The PDK used here is ASAP7 with modified .lib files: the timing, capacitance and power values were changed, while the .lef, .gds and wire RC files are unchanged. All results below are for the modified .lib, and differ from what the original PDK gives.

==> config.mk <==
export PLATFORM = asap7
export DESIGN_NAME = codificador_8_a_3
export DESIGN_NICKNAME = d
export VERILOG_FILES = /design/src/rtl/codificador_8_a_3.sv
export SDC_FILE = /design/constraint.sdc
export NUM_CORES = 1
export LEC_CHECK = 0
export ABC_AREA = 1
export BUFFER_PORTS_ARGS = -buffer_cell BUFx2_ASAP7_75t_R
export CORE_MARGIN = 3
export CORE_UTILIZATION = 26
export CORNER = WC
export CTS_CLUSTER_SIZE = 40
export DETAILED_ROUTE_END_ITERATION = 12
export GPL_TIMING_DRIVEN = 0
export HOLD_SLACK_MARGIN = 15.0
export PLACE_DENSITY = 0.54
export SYNTH_ARGS = -nofsm -noshare
export SYNTH_HDL_FRONTEND = slang
export SYNTH_SLANG_ARGS = --single-unit
export WC_NLDM_LIB_FILES = /design/modified/asap7sc7p5t_AO_RVT_SS_nldm_211120.lib /design/modified/asap7sc7p5t_INVBUF_RVT_SS_nldm_220122.lib /design/modified/asap7sc7p5t_OA_RVT_SS_nldm_211120.lib /design/modified/asap7sc7p5t_SIMPLE_RVT_SS_nldm_211120.lib /design/modified/asap7sc7p5t_SEQ_RVT_SS_nldm_220123.lib
==> constraint.sdc <==
# times in ps, capacitances in fF
create_clock -name clk -period 1657 [get_ports clk]
set_clock_uncertainty 15 [all_clocks]
set_input_delay 497.1 -clock clk [delete_from_list [all_inputs] [get_ports clk]]
set_output_delay 497.1 -clock clk [all_outputs]
set_load 10 [all_outputs]
==> src/rtl/codificador_8_a_3.sv <==
// codificador_8_a_3
// 8-to-3 binary encoder with enable. It has a combinational code path and a
// one-cycle registered copy of that path.
//
// Each code bit is the XOR of the four input bits whose index has that bit set.
// A one-hot input produces its index. Any other input produces the XOR of the
// indices of all set bits. This is a parity code, not a priority result.
//
// Ports
//   clk      in   system clock; the registered outputs update on the rising edge
//   rst_n    in   asynchronous active-low reset; clears s_q and onehot_q only
//   en       in   enable; 0 forces s to 0 and onehot to 0
//   e[7:0]   in   input vector; bit i stands for index i
//   s[2:0]   out  combinational code
//   s_q[2:0] out  s registered on the rising clk edge
//   onehot   out  combinational flag: en=1 and exactly one bit of e is set
//   onehot_q out  onehot registered on the rising clk edge
module codificador_8_a_3 (
  input  logic       clk,
  input  logic       rst_n,
  input  logic       en,
  input  logic [7:0] e,
  output logic [2:0] s,
  output logic [2:0] s_q,
  output logic       onehot,
  output logic       onehot_q
);

  logic [2:0] code_d;
  logic [2:0] code_q;
  logic       valid_d;
  logic       valid_q;
  logic [3:0] ones;

  // Code bits. Reset deliberately does not gate this path.
  always_comb begin
    code_d = '0;
    if (en) begin
      code_d[0] = e[1] ^ e[3] ^ e[5] ^ e[7];
      code_d[1] = e[2] ^ e[3] ^ e[6] ^ e[7];
      code_d[2] = e[4] ^ e[5] ^ e[6] ^ e[7];
    end
  end

  // Population count of e. It separates e=8'h00 from e=8'h01,
  // because both of those inputs give the code 0.
  always_comb begin
    ones = '0;
    for (int unsigned i = 0; i < 8; i++) begin
      ones = ones + {3'b000, e[i]};
    end
  end

  always_comb begin
    valid_d = en && (ones == 4'd1);
  end

  // The registers have no load enable and sample on every edge.
  // Reset clears them at once, so any pending update is dropped.
  always_ff @(posedge clk or negedge rst_n) begin
    if (!rst_n) begin
      code_q  <= '0;
      valid_q <= 1'b0;
    end else begin
      code_q  <= code_d;
      valid_q <= valid_d;
    end
  end

  assign s        = code_d;
  assign onehot   = valid_d;
  assign s_q      = code_q;
  assign onehot_q = valid_q;

endmodule

==> asap7_excerpts/config.mk <==
# Excerpt of asap7/config.mk
# A value set with ?= is a default, which the design's own settings replace.
export DONT_USE_CELLS          = *x1p*_ASAP7* *xp*_ASAP7*
export DONT_USE_CELLS          += SDF* ICG*
export IO_PLACER_H             ?= M4
export IO_PLACER_V             ?= M5
export MIN_ROUTING_LAYER       ?= M2
export MIN_CLK_ROUTING_LAYER   ?= M4
export MAX_ROUTING_LAYER       ?= M7
==> asap7_excerpts/tech.lef <==
# Excerpt of asap7/lef/asap7_tech_1x_201209.lef
LAYER M2
  TYPE ROUTING ;
  DIRECTION HORIZONTAL ;
  WIDTH 0.018 ;
  PITCH 0.045 0.036 ;
END M2
LAYER M3
  TYPE ROUTING ;
  DIRECTION VERTICAL ;
  PITCH 0.036 ;
  WIDTH 0.018 ;
END M3
LAYER M4
  TYPE ROUTING ;
  DIRECTION HORIZONTAL ;
  PITCH 0.048 ;
  WIDTH 0.024 ;
END M4
LAYER M5
  TYPE ROUTING ;
  DIRECTION VERTICAL ;
  PITCH 0.048 ;
  WIDTH 0.024 ;
END M5
LAYER M6
  TYPE ROUTING ;
  DIRECTION HORIZONTAL ;
  PITCH 0.064 ;
  WIDTH 0.032 ;
END M6
LAYER M7
  TYPE ROUTING ;
  DIRECTION VERTICAL ;
  PITCH 0.064 ;
  WIDTH 0.032 ;
  TYPE ROUTING ;
  DIRECTION VERTICAL ;
END M7
# Excerpt of asap7/lef/asap7sc7p5t_28_R_1x_220121a.lef
SITE asap7sc7p5t
  CLASS CORE ;
  SIZE 0.054 BY 0.270 ;
END asap7sc7p5t
==> asap7_excerpts/setRC.tcl <==
# Excerpt of asap7/setRC.tcl
# kohm/um and fF/um, for estimates until the routed wires are extracted.
set_layer_rc -layer M2 -resistance 4.62311E-02 -capacitance 1.84542E-01
set_layer_rc -layer M3 -resistance 3.63251E-02 -capacitance 1.53955E-01
set_layer_rc -layer M4 -resistance 2.03083E-02 -capacitance 1.89434E-01
set_layer_rc -layer M5 -resistance 1.93005E-02 -capacitance 1.71593E-01
set_layer_rc -layer M6 -resistance 1.18619E-02 -capacitance 1.76146E-01
set_layer_rc -layer M7 -resistance 1.25311E-02 -capacitance 1.47030E-01
set_wire_rc -signal -resistance 3.23151E-02 -capacitance 1.73323E-01
set_wire_rc -clock -resistance 5.13971E-02 -capacitance 1.44549E-01
==> asap7_excerpts/modified/cells.lib <==
/* modified .lib: these are not the original PDK's values */
/* An excerpt, not the whole library; the values are the modified ones that the flow read. It holds,
   for a selection of cell families, the type with the most instances after synthesis. Some cells of
   the worst setup path after layout are included. Some of that path's arcs have their delay table,
   with only the index points near the path's slews and loads. Of an arc's conditions, only those
   that set its delay on the path are kept. The other tables are samples, cut to their first index
   points. All files have the units and conditions of the first. Other cells, attributes and tables
   are omitted. */
/* /design/modified/asap7sc7p5t_AO_RVT_SS_nldm_211120.lib (modified) */
library (asap7sc7p5t_AO_RVT_SS_nldm_211120) {
  delay_model : table_lookup;
  capacitive_load_unit (1,ff);
  leakage_power_unit : "1pW";
  time_unit : "1ps";
  voltage_unit : "1V";
  nom_voltage : 0.63;
  lu_table_template (delay_template_7x7_x1) {
    variable_1 : input_net_transition;
    variable_2 : total_output_net_capacitance;
  }
  cell (AOI21x1_ASAP7_75t_R) {
    area : 0.11664;
    leakage_power () {
      value : 2062;
    }
    pin (Y) {
      direction : output;
      function : "(!A1 * !B) + (!A2 * !B)";
      timing () {
        related_pin : "A1";
        timing_sense : negative_unate;
        timing_type : combinational;
        cell_rise (delay_template_7x7_x1) {
          index_1 ("5, 10, 20");
          index_2 ("0.36, 0.72");
          values ( \
            "22.8845, 27.5551", \
            "25.1435, 29.8481", \
            "29.4185, 34.3528" \
          );
        }
      }
    }
    pin (A1) {
      direction : input;
      capacitance : 1.24563;
    }
    pin (A2) {
      direction : input;
      capacitance : 1.07128;
    }
    pin (B) {
      direction : input;
      capacitance : 1.29028;
    }
  }
}
/* /design/modified/asap7sc7p5t_INVBUF_RVT_SS_nldm_220122.lib (modified) */
library (asap7sc7p5t_INVBUF_RVT_SS_nldm_211120) {
  lu_table_template (delay_template_7x7_x1) {
    variable_1 : input_net_transition;
    variable_2 : total_output_net_capacitance;
  }
  cell (BUFx2_ASAP7_75t_R) {
    area : 0.0729;
    pin (Y) {
      direction : output;
      function : "A";
      timing () {
        related_pin : "A";
        timing_sense : positive_unate;
        timing_type : combinational;
        cell_fall (delay_template_7x7_x1) {
          index_1 ("5, 10");
          index_2 ("2.88, 5.76");
          values ( \
            "61.4409, 76.4501", \
            "64.5514, 79.5819" \
          );
        }
      }
    }
    pin (A) {
      direction : input;
      capacitance : 0.5065;
    }
  }
  cell (INVx1_ASAP7_75t_R) {
    area : 0.04374;
    leakage_power () {
      value : 954.663;
    }
    pin (Y) {
      direction : output;
      function : "!A";
      timing () {
        related_pin : "A";
        timing_sense : negative_unate;
        timing_type : combinational;
        cell_rise (delay_template_7x7_x1) {
          index_1 ("5, 10");
          index_2 ("0.72, 1.44");
          values ( \
            "15.2021, 22.3736", \
            "17.9094, 25.1304" \
          );
        }
      }
    }
    pin (A) {
      direction : input;
      capacitance : 0.844998;
    }
  }
}
/* /design/modified/asap7sc7p5t_OA_RVT_SS_nldm_211120.lib (modified) */
library (asap7sc7p5t_OA_RVT_SS_nldm_211120) {
  lu_table_template (delay_template_7x7_x1) {
    variable_1 : input_net_transition;
    variable_2 : total_output_net_capacitance;
  }
  power_lut_template (power_template_7x7_x1) {
    variable_1 : input_transition_time;
    variable_2 : total_output_net_capacitance;
  }
  cell (OAI21x1_ASAP7_75t_R) {
    area : 0.11664;
    leakage_power () {
      value : 3092.92;
    }
    pin (Y) {
      direction : output;
      function : "(!A1 * !A2) + (!B)";
      timing () {
        related_pin : "A2";
        timing_sense : negative_unate;
        timing_type : combinational;
        cell_rise (delay_template_7x7_x1) {
          index_1 ("10, 20");
          index_2 ("0.72, 1.44");
          values ( \
            "21.1216, 27.0843", \
            "24.3978, 30.3899" \
          );
        }
      }
      internal_power () {
        related_pin : "B";
        when : "(!A1 * A2)";
        rise_power (power_template_7x7_x1) {
          index_1 ("5, 10, 20");
          index_2 ("0.72, 1.44, 2.88");
          values ( \
            "0.148378, 0.150235, 0.151864", \
            "0.145741, 0.147594, 0.15022", \
            "0.142184, 0.14468, 0.14643" \
          );
        }
      }
    }
    pin (A1) {
      direction : input;
      capacitance : 1.25445;
    }
    pin (A2) {
      direction : input;
      capacitance : 1.06673;
    }
    pin (B) {
      direction : input;
      capacitance : 1.42442;
    }
  }
}
/* /design/modified/asap7sc7p5t_SIMPLE_RVT_SS_nldm_211120.lib (modified) */
library (asap7sc7p5t_SIMPLE_RVT_SS_nldm_211120) {
  lu_table_template (delay_template_7x7_x1) {
    variable_1 : input_net_transition;
    variable_2 : total_output_net_capacitance;
  }
  power_lut_template (power_template_7x7_x1) {
    variable_1 : input_transition_time;
    variable_2 : total_output_net_capacitance;
  }
  cell (AND2x2_ASAP7_75t_R) {
    area : 0.08748;
    leakage_power () {
      value : 2913.41;
    }
    pin (Y) {
      direction : output;
      function : "(A * B)";
      timing () {
        related_pin : "B";
        timing_sense : positive_unate;
        timing_type : combinational;
        cell_fall (delay_template_7x7_x1) {
          index_1 ("10, 20, 40, 80");
          index_2 ("1.44, 2.88");
          values ( \
            "31.3387, 36.2301", \
            "35.0569, 39.9458", \
            "42.5462, 47.3455", \
            "54.1332, 59.3733" \
          );
        }
      }
    }
    pin (A) {
      direction : input;
      capacitance : 0.51462;
    }
    pin (B) {
      direction : input;
      capacitance : 0.563946;
    }
  }
  cell (NAND2x1_ASAP7_75t_R) {
    area : 0.08748;
    leakage_power () {
      value : 1223.88;
    }
    pin (Y) {
      direction : output;
      function : "(!A) + (!B)";
      timing () {
        related_pin : "A";
        timing_sense : negative_unate;
        timing_type : combinational;
        cell_rise (delay_template_7x7_x1) {
          index_1 ("5, 10");
          index_2 ("0.72, 1.44");
          values ( \
            "21.2856, 28.035", \
            "23.6237, 30.431" \
          );
        }
      }
    }
    pin (A) {
      direction : input;
      capacitance : 1.10988;
    }
    pin (B) {
      direction : input;
      capacitance : 1.10933;
    }
  }
  cell (NOR2x1_ASAP7_75t_R) {
    area : 0.08748;
    leakage_power () {
      value : 1866.49;
    }
    pin (Y) {
      direction : output;
      function : "(!A * !B)";
      timing () {
        related_pin : "A";
        timing_sense : negative_unate;
        timing_type : combinational;
        cell_rise (delay_template_7x7_x1) {
          index_1 ("5, 10, 20");
          index_2 ("0.72, 1.44");
          values ( \
            "18.407, 24.5451", \
            "20.5614, 26.745", \
            "24.2909, 30.5208" \
          );
        }
      }
    }
    pin (A) {
      direction : input;
      capacitance : 1.23167;
    }
    pin (B) {
      direction : input;
      capacitance : 1.25191;
    }
  }
  cell (OR2x2_ASAP7_75t_R) {
    area : 0.08748;
    leakage_power () {
      value : 2981.03;
    }
    pin (Y) {
      direction : output;
      function : "(A) + (B)";
      timing () {
        related_pin : "A";
        timing_sense : positive_unate;
        timing_type : combinational;
        cell_rise (delay_template_7x7_x1) {
          index_1 ("5, 10, 20");
          index_2 ("1.44, 2.88, 5.76");
          values ( \
            "28.095, 33.8098, 44.153", \
            "30.1231, 35.8325, 46.2083", \
            "33.9659, 39.6605, 50.0114" \
          );
        }
      }
    }
    pin (A) {
      direction : input;
      capacitance : 0.610214;
    }
    pin (B) {
      direction : input;
      capacitance : 0.627999;
    }
  }
  cell (TIEHIx1_ASAP7_75t_R) {
    area : 0.04374;
    leakage_power () {
      value : 1.67021;
    }
    pin (H) {
      direction : output;
      function : "1";
    }
  }
  cell (XNOR2x2_ASAP7_75t_R) {
    area : 0.16038;
    leakage_power () {
      value : 3083.16;
    }
    pin (Y) {
      direction : output;
      function : "(A * B) + (!A * !B)";
      internal_power () {
        related_pin : "B";
        when : "!A";
        rise_power (power_template_7x7_x1) {
          index_1 ("5, 10, 20");
          index_2 ("1.44, 2.88, 5.76");
          values ( \
            "0.299838, 0.304116, 0.308257", \
            "0.297095, 0.301282, 0.305439", \
            "0.294388, 0.2986, 0.302778" \
          );
        }
      }
    }
    pin (A) {
      direction : input;
      capacitance : 1.01045;
    }
    pin (B) {
      direction : input;
      capacitance : 0.961846;
    }
  }
  cell (XOR2x1_ASAP7_75t_R) {
    area : 0.17496;
    pin (Y) {
      direction : output;
      function : "(A * !B) + (!A * B)";
      timing () {
        related_pin : "A";
        timing_sense : positive_unate;
        timing_type : combinational;
        when : "!B";
        cell_fall (delay_template_7x7_x1) {
          index_1 ("20, 40");
          index_2 ("0.72, 1.44, 2.88");
          values ( \
            "48.8175, 52.7467, 59.2225", \
            "54.9706, 58.8631, 65.324" \
          );
        }
      }
    }
    pin (A) {
      direction : input;
      capacitance : 1.57649;
    }
    pin (B) {
      direction : input;
      capacitance : 1.5851;
    }
  }
  cell (XOR2x2_ASAP7_75t_R) {
    area : 0.16038;
    pin (Y) {
      direction : output;
      function : "(A * !B) + (!A * B)";
      timing () {
        related_pin : "A";
        timing_sense : negative_unate;
        timing_type : combinational;
        when : "B";
        cell_rise (delay_template_7x7_x1) {
          index_1 ("40, 80");
          index_2 ("1.44, 2.88, 5.76");
          values ( \
            "74.4847, 82.0878, 95.2118", \
            "85.8406, 93.4381, 106.615" \
          );
        }
      }
    }
    pin (A) {
      direction : input;
      capacitance : 0.948926;
    }
    pin (B) {
      direction : input;
      capacitance : 1.00929;
    }
  }
}
/* /design/modified/asap7sc7p5t_SEQ_RVT_SS_nldm_220123.lib (modified) */
library (asap7sc7p5t_SEQ_RVT_SS_nldm_220123) {
  lu_table_template (delay_template_7x7) {
    variable_1 : input_net_transition;
    variable_2 : total_output_net_capacitance;
  }
  power_lut_template (passive_power_template_7x1) {
    variable_1 : input_transition_time;
  }
  cell (DFFASRHQNx1_ASAP7_75t_R) {
    area : 0.37908;
    leakage_power () {
      value : 5566.1;
    }
    pin (QN) {
      direction : output;
      function : "IQN";
      timing () {
        related_pin : "CLK";
        timing_sense : non_unate;
        timing_type : rising_edge;
        cell_rise (delay_template_7x7) {
          index_1 ("5, 10, 20");
          index_2 ("0.72, 1.44, 2.88");
          values ( \
            "85.9687, 95.2378, 110.608", \
            "88.0685, 97.3544, 112.72", \
            "92.3074, 101.602, 116.97" \
          );
        }
      }
    }
    pin (CLK) {
      direction : input;
      capacitance : 0.447001;
      internal_power () {
        when : "(!D * !RESETN * !SETN * !QN)";
        rise_power (passive_power_template_7x1) {
          index_1 ("5, 10, 20");
          values ( \
            "0.140097, 0.139059, 0.137416" \
          );
        }
      }
    }
    pin (D) {
      direction : input;
      capacitance : 0.543645;
    }
    pin (RESETN) {
      direction : input;
      capacitance : 0.725146;
    }
    pin (SETN) {
      direction : input;
      capacitance : 1.0572;
    }
    ff (IQN,IQNN) {
      clear : "!SETN";
      clocked_on : "CLK";
      next_state : "!D";
      preset : "!RESETN";
    }
  }
}
Results with the modified .lib:
# After elaboration in Yosys (flattened, before gate mapping)
# Cells that the tools add are included.
[op_classes]
n_addsub = 7
n_eq_ne = 1
mux = 1
bitwise = 9
n_reduce_logical = 1
[ops]
columns = ["operator", "n"]
rows = [
  ["adder 4 x 1 -> 4 bit", 4],
  ["XOR 1 bit", 9],
  ["adder 3 x 1 -> 4 bit", 1],
  ["equality test 4 x 1 -> 1 bit, second input constant", 1],
  ["adder 2 x 1 -> 3 bit", 1],
  ["2-to-1 mux 3 bit", 1],
  ["adder 1 x 1 -> 2 bit", 1],
  ["logical AND 1 bit", 1],
]
[word_totals]
regBits = 4
in_bits = 11
out_inout_bits = 8
wordCells = 21

# Longest topological paths before layout
[logic_depth]
ltp_word = 9
depth_mapped = 8
ltp_nobuf = 8

# Least setup slack after synthesis
# OpenSTA, ideal clock, no wires.
[synth_path]
path_kind = "input port to output port"
startpoint = "input e[0]"
endpoint = "output onehot"
arrival_ps = 871.2
required_ps = 1144.9
setup_slack_ps = 273.7
cell_stages = 7
path_buffers = 0
cell_sequence = "XOR2x2 > XOR2x1 > XOR2x2 > XOR2x1 > AND2x2 > OAI21x1 > AND3x2"
[synth_between]
elab_chain_len = 9
[synth_rtl]
columns = ["element", "line", "text"]
rows = [
  ["start, declared", "22", "input logic [7:0] e,"],
  ["adder 1 x 1 -> 2 bit", "50", "ones = ones + {3'b000, e[i]};"],
  ["adder 2 x 1 -> 3 bit", "50", ""],
  ["adder 3 x 1 -> 4 bit", "50", ""],
  ["adder 4 x 1 -> 4 bit (4 in a row)", "50", ""],
  ["equality test 4 x 1 -> 1 bit", "55", "valid_d = en && (ones == 4'd1);"],
  ["logical AND 1 bit", "55", ""],
  ["end, declared", "25", "output logic onehot,"],
]
# No other way between the ends.

# Worst setup path in the final report
[layout_path]
startpoint = "input e[1]"
endpoint = "output onehot"
# The elaborated chain is that of the path after synthesis.

# Cells and area after synthesis, for the excerpt's cell types
[synth_cell_usage]
columns = ["cell_type", "n", "area_um2"]
rows = [
  ["INVx1", 8, 0.350],
  ["AND2x2", 6, 0.525],
  ["XNOR2x2", 5, 0.802],
  ["OAI21x1", 5, 0.583],
  ["DFFASRHQNx1", 4, 1.516],
  ["XOR2x2", 4, 0.642],
  ["NOR2x1", 3, 0.262],
  ["XOR2x1", 2, 0.350],
  ["NAND2x1", 2, 0.175],
  ["AOI21x1", 1, 0.117],
  ["OR2x2", 1, 0.087],
  ["TIEHIx1", 1, 0.044],
  ["types not in the excerpt (6)", 9, 0.875],
  ["total", 51, 6.328],
]

# Slew, load and delay along the final worst setup path
# Loads are pin plus wire capacitance. Wire resistance can move a delay away from a plain table lookup.
[layout_launch]
path_kind = "input port to output port"
port_arrival_ps = 497.1
[layout_arcs]
columns = ["cell_type", "arc", "edge_in_out", "wire_delay_in_ps", "in_slew_ps", "fanout", "load_fF", "cell_delay_ps"]
rows = [
  ["BUFx2", "A->Y", "fall->fall", 0.0, 0.1, 4, 3.98, 64.0],
  ["XOR2x2", "A->Y", "fall->rise", 0.3, 53.0, 2, 2.91, 85.8],
  ["XOR2x1", "A->Y", "rise->rise", 0.3, 39.0, 2, 1.61, 53.4],
  ["XOR2x2", "A->Y", "rise->fall", 0.1, 47.1, 1, 1.58, 64.3],
  ["XOR2x1", "A->Y", "fall->fall", 0.1, 25.0, 2, 1.33, 53.6],
  ["AND2x2", "B->Y", "fall->fall", 0.1, 35.5, 1, 1.11, 39.7],
  ["OAI21x1", "A2->Y", "fall->rise", 0.1, 14.8, 1, 0.67, 22.3],
  ["AND3x2", "B->Y", "rise->rise", 0.1, 29.6, 2, 1.18, 47.3],
  ["BUFx2", "A->Y", "rise->rise", 0.1, 21.4, 1, 10.27, 112.8],
]
[layout_path_end]
arrival_ps = 1043.4
required_ps = 1144.9
setup_slack_ps = 101.5

Results with the modified .lib:
==> key figures <==
Placement
  • Final HPWL DP: 137.6 um
  • Routability-driven placement congestion ratio: 0.4666
  • Placed cells: ~110
  • Number of I/O port buffers: 18

GRT
  • GRT Total Usage: 1.533%
  • M3 usage: 2.007%
  • First-pass GRT wire length: 211 um
  • Busiest layer in global routing: M2
  • M4 global-route usage: around 2.2%
  • Largest net degree at the start of global routing: 5
  • GRT M2 Usage: 2.497%
  • Number of global-route vias before repair: about 440
  • Gr ovfl total: 0

Synthesis
  • Post-Syn Area: around 6.3 um2
  • Synth Instances: between 50 and 60
  • Largest family of logic cells by synthesized area: XOR/XNOR gates
  • Simple-gate share of the synthesized area: approximately 26%
  • Post-synthesis compound-gate area fraction: roughly an eighth
  • Yosys reg bits: 4
  • Sequential share of the synthesized area: a little under a quarter
  • Post-synthesis cell type count: 18
  • Mean Syn Cell Area: 0.1241 um2
  • Adder-cell share of the synthesized area: 0%
  • Post-synthesis xor/xnor area fraction: 28.34%
  • Yosys warns: 1

Routing
  • DRC: 0
  • WL/cell: ~1.3 um
  • Vias per inst: approximately 4.1
  • DR iter-0 viols: 4
  • Vias: 445
  • Drt pass-1 iters: 2
  • Antenna-violating nets left: 0
  • Total routed wirelength: between 100 and 150 um

Floorplan
  • Num rows: 17
  • Die footprint: between 100 and 150 um2
  • Core region area: 22.31 um2
  • Starting Density: 28.37%
  • Die H: approximately 11 um
  • Chip width: ~11 um
  • Boundary pin count: 19

Cells and area
  • Final Instance Count excl. Fillers: 109
  • Util after Layout: 40.26%
  • Final net count: 88
  • FILL cells: 139
  • Area Growth Syn to Fin: 41.93%
  • Layout cell share with drive strength beyond 1: a little under three fifths
  • Number of diodes: 0

Clock network
  • TritonCTS clock tree: done
  • Setup repair bufs after CTS: 0
  • Root Driver: BUFx2
  • H-tree levels: 1
  • Clk buf depth: 2
  • Cts bufs inserted: 3
  • Hold Buf Count CTS: 0
  • Clock transition at path regs: roughly 27 ps
  • Post-CTS resize count: 0
  • Clock Sinks: 4

Min path
  • Hold Path Class: in2async

Critical path
  • Crit Path Max Fanout: 4
  • Startpoint Class: input pin
  • WP data required: 1145 ps
  • Endpoint type of the worst setup path: primary output
  • Kind of critical path: in2out
  • Critical Path AT: 1043 ps

Power and ir drop
  • Power per Cell Area: 1036 nW/um2
  • Pleak: 114.3 nW
  • Max VDD drop: 0.2806 mV

Timing
  • Slew @ Worst Pin: 158.2 ps
  • Final Critical Period: roughly 1600 ps
  • Final period util: 93.87%
  • Setup TNS: 0 ps
  • Max Fclk: 642.9 MHz
  • RSZ-0062 raised after global routing: false
  • Relative slew slack: 50.55%
  • Final hold vios: 0
  • Final setup vio count: 0
  • Slew Limit Fails: 0

Flow run
  • Max Cap Viol: 0

Run status
  • Status: complete, no violations
[synth_stat cells]
| cell type | n | share of area, % |
|---|---|---|
| OA21x2 | 1 | 1.6 |
| AOI21x1 | 1 | 1.8 |
| OR3x1 | 1 | 1.4 |
| NAND2x1 | 2 | 2.8 |
| AND3x2 | 2 | 3.2 |
| TIEHIx1 | 1 | 0.69 |
| XOR2x1 | 2 | 5.5 |
| INVx5 | 2 | 3.2 |
| AND3x1 | 2 | 2.8 |
| XOR2x2 | 4 | 10 |
| NOR2x1 | 3 | 4.1 |
| OAI21x1 | 5 | 9.2 |
| AND2x2 | 6 | 8.3 |
| XNOR2x2 | 5 | 13 |
| DFFASRHQNx1 | 4 | 24 |
| INVx1 | 8 | 5.5 |
| AND4x1 | 1 | 1.6 |
| OR2x2 | 1 | 1.4 |
[path summary, 6_finish.rpt]
kind                        from            endpoint
setup / recovery            e[1]              onehot
hold / removal             rst_n    s_q[0]$_DFF_PN0_
max in group asynchronous  rst_n  onehot_q$_DFF_PN0_
min in group clk              en    s_q[0]$_DFF_PN0_
[worst max-delay path, cell delays in order]
cell     delay (ps)
BUFx2            64
XOR2x2           86
XOR2x1           53
XOR2x2           64
XOR2x1           54
AND2x2           40
OAI21x1          22
AND3x2           47
BUFx2           113
[registers in the layout (all words and copies together), names as in the netlist]
signal    cells
s_q           3
onehot_q      1
[routing by layer]
layer	vias up	wire length [um]	share of wire, %
M7	-	0	0
M3	26	48	35
M5	0	10	7.2
M1	197	-	-
M6	0	0	0
M2	212	48	35
M4	10	32	23
[cell families after synthesis]
kind of cell | after synthesis
AO/OA/AOI/OAI | 7
flip-flops | 4
buffers and inverters | 10
AND/OR/NAND/NOR | 18
other | 1
XOR/XNOR | 11
[power breakdown]
| part | total (mW) | internal [mW] | switching [mW] |
|---|---|---|---|
| clock | 0.00201 | 0.00116 | 0.000843 |
| sequential | 0.00132 | 0.00122 | 0.0000833 |
| combinational | 0.00598 | 0.00193 | 0.00395 |
| total | 0.00930 | 0.00431 | 0.00488 |
[final cells by class]
class / count / area [um2] / area share, %
Multi-Input combinational cell: 36 / 4.214 / 46.92
Clock buffer: 3 / 0.2187 / 2.435
Tie cell: 4 / 0.1750 / 1.948
Timing Repair Buffer: 18 / 1.312 / 14.61
Tap cell: 34 / 0.9914 / 11.04
Inverter: 10 / 0.5540 / 6.169
Sequential cell: 4 / 1.516 / 16.88
[through the flow]
step	total power, mW	cell area [um2]	hold slack, ps	setup WS, ps
floorplan	0.006042	6.459	449.9	273.7
global placement	0.007390	8.763	495.4	96.68
detailed placement	0.007429	8.763	495.9	95.46
CTS	0.009480	8.981	378.8	95.65
global route	0.009759	8.981	376.1	86.86
finish	0.009302	8.981	381.8	101.5
[layout by cell type, fill, tap and decap left out]
| cell | count |
|---|---|
| INVx5 | 2 |
| OAI21x1 | 5 |
| XOR2x1 | 2 |
| AND4x1 | 1 |
| OA21x2 | 1 |
| NOR2x1 | 3 |
| INVx1 | 8 |
| AOI21x1 | 1 |
| AND2x2 | 6 |
| XOR2x2 | 4 |
| DFFASRHQNx1 | 4 |
| NAND2x1 | 2 |
| AND3x2 | 2 |
| XNOR2x2 | 5 |
| OR2x2 | 1 |
| BUFx2 | 21 |
| TIEHIx1 | 4 |
| AND3x1 | 2 |
| OR3x1 | 1 |
No activity file was read; power rests on OpenSTA's default activity.
